$ cat src/rtl/fetch_stage.sv
// fetch_stage
//   Instruction-fetch stage plus the IF/ID pipeline register of a 5-stage
//   RV32I pipeline. Holds pcF, drives the instruction-memory address, chooses
//   between the sequential PC and the execute-stage redirect, and captures the
//   fetched word into the decode-stage register. Saturating stall/flush event
//   counters give debug and performance visibility.
//
// Ports
//   clk, rst                    : clock, async active-high reset
//   stallF, stallD, flushD      : hazard-unit controls
//   pc_srcE, pc_targetE         : redirect request and target from execute
//   imem_addr / imem_rdata      : instruction-memory address / combinational data
//   instrD, pcD, pc_plus4D      : decode-stage instruction and its PCs
//   validD                      : instrD is a real fetch (not a bubble)
//   misalign_err                : sticky, a redirect target had nonzero [1:0]
//   stall_cnt, flush_cnt        : saturating event counters
module fetch_stage #(
  parameter int              XLEN      = 32,
  parameter logic [XLEN-1:0] RESET_PC  = '0,
  parameter logic [31:0]     NOP_INSTR = 32'h0000_0013,
  parameter int              CNT_W     = 16
) (
  input  logic             clk,
  input  logic             rst,
  input  logic             stallF,
  input  logic             stallD,
  input  logic             flushD,
  input  logic             pc_srcE,
  input  logic [XLEN-1:0]  pc_targetE,
  output logic [XLEN-1:0]  imem_addr,
  input  logic [31:0]      imem_rdata,
  output logic [31:0]      instrD,
  output logic [XLEN-1:0]  pcD,
  output logic [XLEN-1:0]  pc_plus4D,
  output logic             validD,
  output logic             misalign_err,
  output logic [CNT_W-1:0] stall_cnt,
  output logic [CNT_W-1:0] flush_cnt
);

  logic [XLEN-1:0]  r_pcF;
  logic [31:0]      r_instrD;
  logic [XLEN-1:0]  r_pcD;
  logic [XLEN-1:0]  r_pc_plus4D;
  logic             r_validD;
  logic             r_misalign;
  logic [CNT_W-1:0] r_stall_cnt;
  logic [CNT_W-1:0] r_flush_cnt;

  logic [XLEN-1:0]  w_pc_plus4F;
  logic [XLEN-1:0]  w_redirect_pc;

  // Natural XLEN-bit overflow gives the wrap from the top word back to 0.
  assign w_pc_plus4F   = r_pcF + XLEN'(4);
  // A misaligned target is still followed, just word-aligned.
  assign w_redirect_pc = {pc_targetE[XLEN-1:2], 2'b00};

  always_ff @(posedge clk or posedge rst) begin
    if (rst) begin
      r_pcF       <= RESET_PC;
      r_instrD    <= NOP_INSTR;
      r_pcD       <= '0;
      r_pc_plus4D <= '0;
      r_validD    <= 1'b0;
      r_misalign  <= 1'b0;
      r_stall_cnt <= '0;
      r_flush_cnt <= '0;
    end else begin
      // Redirect beats stallF so a taken branch is never dropped.
      if (pc_srcE)      r_pcF <= w_redirect_pc;
      else if (!stallF) r_pcF <= w_pc_plus4F;

      // Flush beats stallD: a squashed slot must become a bubble.
      if (flushD) begin
        r_instrD    <= NOP_INSTR;
        r_pcD       <= '0;
        r_pc_plus4D <= '0;
        r_validD    <= 1'b0;
      end else if (!stallD) begin
        r_instrD    <= imem_rdata;
        r_pcD       <= r_pcF;
        r_pc_plus4D <= w_pc_plus4F;
        r_validD    <= 1'b1;
      end

      if (pc_srcE && (pc_targetE[1:0] != 2'b00)) r_misalign <= 1'b1;

      if (stallF && !(&r_stall_cnt)) r_stall_cnt <= r_stall_cnt + CNT_W'(1);
      if (flushD && !(&r_flush_cnt)) r_flush_cnt <= r_flush_cnt + CNT_W'(1);
    end
  end

  assign imem_addr    = r_pcF;
  assign instrD       = r_instrD;
  assign pcD          = r_pcD;
  assign pc_plus4D    = r_pc_plus4D;
  assign validD       = r_validD;
  assign misalign_err = r_misalign;
  assign stall_cnt    = r_stall_cnt;
  assign flush_cnt    = r_flush_cnt;

endmodule

$ cat config.mk
export PLATFORM = asap7
export DESIGN_NAME = fetch_stage
export DESIGN_NICKNAME = d
export VERILOG_FILES = /design/src/rtl/fetch_stage.sv
export SDC_FILE = /design/constraint.sdc
export NUM_CORES = 1
export LEC_CHECK = 0
export BUFFER_PORTS_ARGS = -buffer_cell BUFx2_ASAP7_75t_R
export CORE_MARGIN = 2.5
export CORE_UTILIZATION = 55
export CORNER = WC
export DETAILED_ROUTE_END_ITERATION = 6
export HOLD_SLACK_MARGIN = 10.0
export PLACE_DENSITY = 0.91
export SETUP_SLACK_MARGIN = 50.0
export SYNTH_ARGS = -nofsm -noshare
export SYNTH_HDL_FRONTEND = slang
export SYNTH_SLANG_ARGS = --single-unit
export TNS_END_PERCENT = 20
$ cat constraint.sdc
# times in ps, capacitances in fF
create_clock -name clk -period 2960 [get_ports clk]
set_clock_uncertainty 5 [all_clocks]
set_input_delay 0 -clock clk [delete_from_list [all_inputs] [get_ports clk]]
set_output_delay 0 -clock clk [all_outputs]
set_load 0.5 [all_outputs]
==> results.yml, run 1 <==
pwr:
  switchingPower_mw: 0.0416
  p_seq_frac: 0.378
  power_frac_comb: 0.288
  leakage_nw: 1730
  power_density_mw_per_mm2: 762
  p_clk_frac: 0.334
  swShare: 0.323
  irDropWorstVdd_uv: 374
  p_int_mw: 0.0856
grt:
  grt_max_degree: 88
  overflow: 0
  grt_pass1_vias: 10058
  track_usage: 0.114
  grt_pass1_wl_um: 5810
die:
  die_w_um: 20.0
  fp.coreArea_um2: 217
  die_h_um: 20.0
  io_pins: 232
  num_rows: 54
  die_area_um2: 400
  start_util: 0.569
synthesis:
  synth-main-ff-cell: "DFFASRHQNx1"
  synth_comb_area_leader: "simple AND/OR/NAND/NOR gates"
  synth_top_area_cell: "DFFASRHQNx1"
  post_synth_fa_ha_maj_area_fraction: 0
  synthSimpleGateAreaFrac: 0.205
  synthXorXnorAreaFrac: 0.0536
  ys_ff_latch: 157
  synthTopCellsByCount: "INVx1, DFFASRHQNx1, BUFx2"
  synth_async_sr_flop_share: 1.00
  syn_avg_cell_area_um2: 0.137
  ys_seq_area_frac: 0.482
  synth_cell_types: 34
  synth_top_area_share: 0.482
  syn_area_um2: 124
  synth-compound-area-share: 0.140
  yosysWarnings: 1
  netlist_top_cells_area: "DFFASRHQNx1, AND2x2, INVx1, BUFx2, XNOR2x2"
  synth_cells: 903
  yosysMostFrequentCell: "INVx1"
sta:
  worst_slew_pin_slew_ps: 279
  hold_viol: 0
  tns_ps: 0
  min_period_ps: 608
  rsz0062_at_grt: "no"
  max_slew_margin: 0.129
  hold_ws_ps: 16.2
  max_freq_mhz: 1640
  setup_viol: 0
  fin_crit_sh: 0.206
  setup_slack_ps: 2352
  drv_slew: 0
setup_path:
  crit_required_ps: 3046
  cp_num_buf_inv: 1
  cpMostUsedCell: "OR5x1"
  path_max_fanout: 12
  worstSetupPathType: "reg -> reg"
  critPathTopFamily: "simple AND/OR/NAND/NOR gates"
  cp.arrival_ps: 694
  crit_path_end_kind: "flop"
  crit_chain: "OR5x1 > OR4x1 > OR5x1 > XNOR2x2 > AO21x1 > BUFx2"
  worst_path_largest_cell_delay_ps: 131
  cp-start-kind: "flop"
  cp_slowest_cell: "DFFASRHQNx1"
detailed_routing:
  wirelength_um: 3970
  m3_length_um: 1960
  vias: 11162
  topRoutingLayerUsed: "M6"
  drc: 0
  wl_m2_um: 1140
  drtIter0Drc: 421
  first_pass_iters: 4
  wl_per_cell_um: 2.46
  ant_nets: 0
  via_per_inst: 6.92
  wl_m4_um: 719
cts:
  h-tree-depth: 4
  cts_sinks: 157
  clk_latency_ps: 125
  root_buffer: "BUFx4"
  cts_setup_buffers: 0
  cts_tree: "done"
  clk_pin_slew_ps: 25
  numCtsBuffers: 17
  ctsLongestPathBuffers: 2
worst_hold_path:
  hold_class: "in -> reg"
outcome:
  status: "complete, no violations"
placed_design:
  routabilityCongestion: 0.547
  dp_slack_ps: 2409
  io_buffers: 229
  post-dp-hpwl_um: 2350
job:
  drv_cap: 0
layout:
  area_growth_pct: 36.9
  drive_gt1_frac: 0.494
  finish.utilization: 0.779
  antenna_cells: 0
  fin_nets: 1563
-- cell families (layout without fill, tap and decap cells) --
logic type,Yosys count,in the layout
compound gates,157,157
xor+xnor,41,41
buf+inv,268,714
flops,157,157
other cells,2,159
simple gates,278,278
-- cell usage in the layout, fill, tap and decap left out, types with 4 or more instances in the layout --
cell | netlist | routed
AND2x2 | 94 | 94
AND3x1 | 15 | 15
AO21x1 | 64 | 64
AO221x1 | 8 | 8
AO22x1 | 4 | 4
AO32x1 | 12 | 12
BUFx10 | 0 | 17
BUFx2 | 99 | 513
DFFASRHQNx1 | 157 | 157
INVx1 | 167 | 164
INVx3 | 0 | 5
NAND2x1 | 47 | 47
NOR2x1 | 15 | 15
OA211x2 | 33 | 33
OA21x2 | 5 | 5
OAI21x1 | 21 | 21
OR2x2 | 18 | 18
OR3x1 | 39 | 39
OR4x1 | 33 | 33
OR5x1 | 8 | 8
TIEHIx1 | 1 | 157
XNOR2x2 | 36 | 36
-- per-stage QoR --
| stage | instances | instance area [um2] | power, mW |
|---|---|---|---|
| finish | 1614 | 169 | 0.129 |
| global placement | 1301 | 143 | 0.0788 |
| floorplan | 1060 | 130 | 0.0705 |
| detailed placement | 1301 | 143 | 0.0794 |
| CTS | 1602 | 168 | 0.127 |
| global route | 1614 | 169 | 0.133 |
-- sequential cells by signal, indices dropped and copies added, names as in the netlist --
register and cells:
validD 1, stall_cnt 16, instrD 32, imem_addr 30, flush_cnt 16, misalign_err 1, pc_plus4D 30, pcD 31
-- metal layers --
layer / vias to the layer above / track usage
M1: 3871 / -
M2: 5825 / 0.227
M3: 1295 / 0.237
M4: 167 / 0.0603
M5: 4 / 0.0292
M6: 0 / 0
M7: - / 0
-- area by class of cell --
class	count	area [um2]
clock buffer	21	3.89
clock inverter	11	1.24
fill	820	48.1
inverter	167	7.39
multi-input combinational	476	49.3
sequential	157	59.5
tap	108	3.15
tie	159	6.95
timing repair buffer	515	37.7
-- path summary, 6_finish.rpt --
| path | cells past startpoint | to | from | slack (ps) |
|---|---|---|---|---|
| worst min register to register | 1 | flush_cnt[15] | flush_cnt[15] | 81 |
| worst max-delay path | 6 | imem_addr[17] | imem_addr[2] | 2352 |
| worst max register to register | 6 | imem_addr[17] | imem_addr[2] | 2352 |
| max in group asynchronous | 8 | pcD[31] | rst | 2648 |
| worst min-delay path | 6 | pc_plus4D[26] | flushD | 16 |
| min in group asynchronous | 7 | pcD[1] | rst | 25 |
-- power by group through the flow --
stage	combinational [mW]	clock (mW)	sequential, mW
floorplan	0.0222	0	0.0483
global placement	0.0298	0	0.0490
detailed placement	0.0302	0	0.0492
CTS	0.0359	0.0427	0.0484
global route	0.0389	0.0447	0.0490
finish	0.0372	0.0430	0.0487
-- what timing repair did --
item	4_1_cts	5_1_grt
endpoints found under the hold margin	124	5
setup endpoints to repair	0	0
hold buffers	269	12
-- worst reg2reg max path, delay by kind of cell, from the launching register on --
family / cells / stage delay [ps]
AOI/OAI and AO/OA: 1 / 31
buffers and inverters: 1 / 29
DFF: 1 / 131
and+or+nand+nor: 3 / 327
xor gates and xnor gates: 1 / 51
(Power assumes the default switching activity.)
==> run 2: changes to the inputs <==
CORE_UTILIZATION = 50   (was 55)
PLACE_DENSITY = 0.88   (was 0.91)
clock period = 503 ps   (was 2960 ps; I/O delays follow)
==> results.yml, run 2 (synthesis gave the netlist of run 1 again) <==
outcome:
  status: "complete, no violations"
grt:
  overflow: 0
  track_usage: 0.107
  grt_pass1_wl_um: 5880
  grt_pass1_vias: 10221
  grt_max_degree: 73
layout:
  largest_reg_flops: 32
  area_growth_pct: 41.4
  finish.utilization: 0.725
  n_fill_cell: 1012
  antenna_cells: 0
  fin_cells: 1681
  drive_gt1_frac: 0.517
  final_common_cell: "BUFx2"
  final_cell_area_um2: 175
  seqCellArea_um2: 59.5
  multi_input_area_um2: 49.5
  fin_nets: 1624
  mostFrequentLayoutCells: "BUFx2, INVx1, DFFASRHQNx1, TIEHIx1, AND2x2"
cts:
  h-tree-depth: 4
  ctsLongestPathBuffers: 2
  cts_sinks: 157
  root_buffer: "BUFx4"
  clk_latency_ps: 125
  cts_tree: "done"
  numCtsBuffers: 17
  clk_pin_slew_ps: 27
sta:
  setup_slack_ps: 11.7
  max_slew_margin: 0.389
  fin_crit_sh: 0.977
  hold_viol: 0
  min_period_ps: 491
  setup_viol: 0
  max_freq_mhz: 2040
  drv_slew: 0
  worst_slew_pin_slew_ps: 196
  tns_ps: 0
  rsz0062_at_grt: "yes"
setup_path:
  crit_required_ps: 590
  cp.arrival_ps: 578
  worstSetupPathType: "reg -> reg"
  reg2regPathDepth: 6
  path_max_fanout: 5
  crit_path_end_kind: "flop"
  cp-start-kind: "flop"
placed_design:
  dpl_cell_area_um2: 147
  dp_cells: 1345
  post-dp-hpwl_um: 2490
  dp_slack_ps: 16.2
  io_buffers: 229
  routabilityCongestion: 0.560
detailed_routing:
  vias: 11305
  wl_per_cell_um: 2.38
  via_per_inst: 6.73
  drtIter0Drc: 263
  wirelength_um: 4000
  drc: 0
  ant_nets: 0
  first_pass_iters: 5
die:
  die_w_um: 20.7
  fp.coreArea_um2: 241
  start_util: 0.513
  num_rows: 57
  die_h_um: 20.7
  die_area_um2: 429
  io_pins: 232
worst_hold_path:
  hold_class: "in -> reg"
  hold_depth: 6
job:
  drv_cap: 0
pwr:
  irDropWorstVdd_uv: 2580
  power_density_mw_per_mm2: 4480
  leakage_nw: 1830
[run 2: per-layer routing]
metal / vias up / GRT usage / wire length [um]
M1: 3995 / - / -
M2: 5939 / 0.214 / 1140
M3: 1229 / 0.231 / 2020
M4: 140 / 0.0520 / 701
M5: 2 / 0.0241 / 138
M6: 0 / 0 / 0
M7: - / 0 / 0
[run 2: final timing paths]
kind	startpoint	endpoint	slack, ps
setup / recovery	imem_addr[6]	imem_addr[22]	12
hold / removal	pc_targetE[7]	imem_addr[7]	15
setup reg to reg	imem_addr[6]	imem_addr[22]	12
hold reg to reg	flush_cnt[15]	flush_cnt[15]	81
max in group asynchronous	rst	instrD[0]	332
min in group asynchronous	rst	pcD[4]	35
[run 2: where the power goes]
part | switching [mW] | leakage, nW | total [mW] | internal, mW
combinational | 0.108 | 1370 | 0.233 | 0.124
clock | 0.119 | 108 | 0.274 | 0.155
sequential | 0.0221 | 350 | 0.277 | 0.254
total | 0.248 | 1830 | 0.783 | 0.533
[run 2: through the flow]
stage	power [mW]	hold WS (ps)
finish	0.783	15.4
floorplan	0.408	4.87
global route	0.807	10.2
global placement	0.466	30.6
CTS	0.770	-40.3
detailed placement	0.470	30.4
[run 2: critical path, stage by stage, from the launching register on]
cell	delay (ps)
DFFASRHQNx1	92
OR5x1	104
BUFx3	49
OR4x1	67
OR4x1	63
XNOR2x2	48
AO21x1	28
[run 2: final cells by class]
class                      count  share of cell area
sequential                   157               0.340
tap                          114              0.0190
tie                          159              0.0398
multi-input combinational    477               0.283
inverter                     167              0.0425
clock inverter                 8             0.00701
timing repair buffer         575               0.242
clock buffer                  24              0.0264
[run 2: what timing repair did]
item | 4_1_cts | 5_1_grt
hold buffers | 278 | 6
pin swaps | 11 | 8
gates cloned | 1 | 0
hold endpoints to repair | 165 | 4
setup buffers | 6 | 13
setup endpoints to repair | 34 | 43
==> run 3: changes to the inputs <==
CORE_UTILIZATION = 55   (was 50)
PLACE_DENSITY = 0.91   (was 0.88)
TNS_END_PERCENT = not set   (was 20)
clock period = 490 ps   (was 503 ps; I/O delays follow)
==> results.yml, run 3 (synthesis gave the netlist of run 1 again) <==
setup_path:
  reg2reg_slack_ps: -3
  path_max_fanout: 11
  crit_path_end_kind: "flop"
  cp_num_buf_inv: 1
  cp-start-kind: "flop"
  r2r-end: "imem_addr[12]"
  crit_chain: "OR5x1 > BUFx2 > OR2x6 > OR4x1 > XNOR2x2 > AO221x1"
  worst_path_largest_cell_delay_ps: 105
  cp.arrival_ps: 579
  reg2regPathDepth: 6
  cp_slowest_cell: "OR5x1"
  crit_required_ps: 576
  worstSetupPathType: "reg -> reg"
  timing.rr.start: "imem_addr[2]"
  critPathTopFamily: "simple AND/OR/NAND/NOR gates"
detailed_routing:
  m3_length_um: 2040
  drtIter0Drc: 274
  wl_m4_um: 662
  topRoutingLayerUsed: "M6"
  ant_nets: 0
  drc: 0
  first_pass_iters: 4
  wl_per_cell_um: 2.37
  wirelength_um: 3950
  vias: 11256
  via_per_inst: 6.74
  wl_m2_um: 1090
layout:
  final_common_cell: "BUFx2"
  largest_reg_flops: 32
  fin_nets: 1619
  drive_gt1_frac: 0.517
  area_growth_pct: 41.3
  antenna_cells: 0
  mostFrequentLayoutCells: "BUFx2, INVx1, DFFASRHQNx1, TIEHIx1, AND2x2"
  finish.utilization: 0.803
die:
  fp.coreArea_um2: 217
  die_area_um2: 400
  start_util: 0.569
  io_pins: 232
  die_h_um: 20.0
  num_rows: 54
  die_w_um: 20.0
sta:
  setup_viol: 3
  worst_slew_pin_slew_ps: 236
  fin_crit_sh: 1.01
  max_slew_margin: 0.263
  min_period_ps: 493
  setup_slack_ps: -3.11
  tns_ps: -6.67
  hold_ws_ps: 16.1
  max_freq_mhz: 2030
  hold_viol: 0
  drv_slew: 0
  rsz0062_at_grt: "yes"
job:
  drv_cap: 0
cts:
  h-tree-depth: 4
  clk_pin_slew_ps: 26
  numCtsBuffers: 17
  cts_sinks: 157
  cts_tree: "done"
  root_buffer: "BUFx4"
  clk_latency_ps: 124
  ctsLongestPathBuffers: 2
worst_hold_path:
  hold_depth: 6
  hold_class: "in -> reg"
  hold_end: "imem_addr[7]"
  worstHoldStart: "pc_targetE[7]"
pwr:
  irDropWorstVdd_uv: 2470
  leakage_nw: 1830
  power_density_mw_per_mm2: 4580
outcome:
  status: "finished with violations"
  failed_checks: "negative setup slack"
grt:
  grt_max_degree: 86
  grt_pass1_wl_um: 5920
  track_usage: 0.115
  overflow: 0
  grt_pass1_vias: 10452
placed_design:
  post-dp-hpwl_um: 2410
  routabilityCongestion: 0.567
  io_buffers: 229
[run 3: cell types whose count changed in the layout (fill, tap and decap cells not counted), sizes merged]
cell and delta:
BUF -7, INV +2, CKINVDC +1, OR4 -1
[run 3: report_power, final]
group / internal [mW] / switching [mW] / leakage [nW]
sequential: 0.261 / 0.0218 / 350
combinational: 0.130 / 0.114 / 1370
clock: 0.146 / 0.125 / 104
[run 3: worst register-to-register path, stage delays in order, from the launching register on]
cell and delay [ps]:
DFFASRHQNx1 96, OR5x1 105, BUFx2 48, OR2x6 51, OR4x1 69, XNOR2x2 49
AO221x1 38
[run 3: final cells by class]
type,instances,area (um2)
sequential,157,59.5
multi-input combinational,476,49.6
fill,792,42.7
timing repair buffer,571,42.1
inverter,167,7.44
tie,159,6.95
clock buffer,21,4.05
tap,108,3.15
clock inverter,11,1.81
[run 3: routing by layer]
layer | track usage | up-vias
M7 | 0 | -
M6 | 0 | 0
M5 | 0.0303 | 2
M4 | 0.0518 | 167
M3 | 0.252 | 1220
M2 | 0.225 | 5884
M1 | - | 3983
[run 3: repair_timing]
item,CTS,global route
setup buffers,13,10
endpoints found under the hold margin,172,0
endpoints found under the setup margin,44,56
pin swaps,25,23
hold buffers,277,0
[run 3: per-stage QoR]
step / power (mW) / area [um2] / std cells / worst slack (ps)
6_report: 0.799 / 175 / 1670 / -3.11
5_1_grt: 0.822 / 175 / 1670 / -8.46
4_1_cts: 0.783 / 174 / 1660 / 9.49
3_5_place_dp: 0.484 / 146 / 1338 / 3.17
3_3_place_gp: 0.480 / 146 / 1338 / 5.50
2_1_floorplan: 0.420 / 131 / 1060 / -9.37
[run 3: worst max path at each step]
stage                       from       endpoint  slack (ps)  depth (start not counted)
floorplan           imem_addr[5]  pc_plus4D[29]          -9                          6
CTS                 imem_addr[2]  imem_addr[17]           9                          5
finish              imem_addr[2]  imem_addr[12]          -3                          6
global placement    imem_addr[6]  imem_addr[22]           6                          6
global route        imem_addr[2]  imem_addr[17]          -8                          5
detailed placement  imem_addr[5]  imem_addr[22]           3                          6
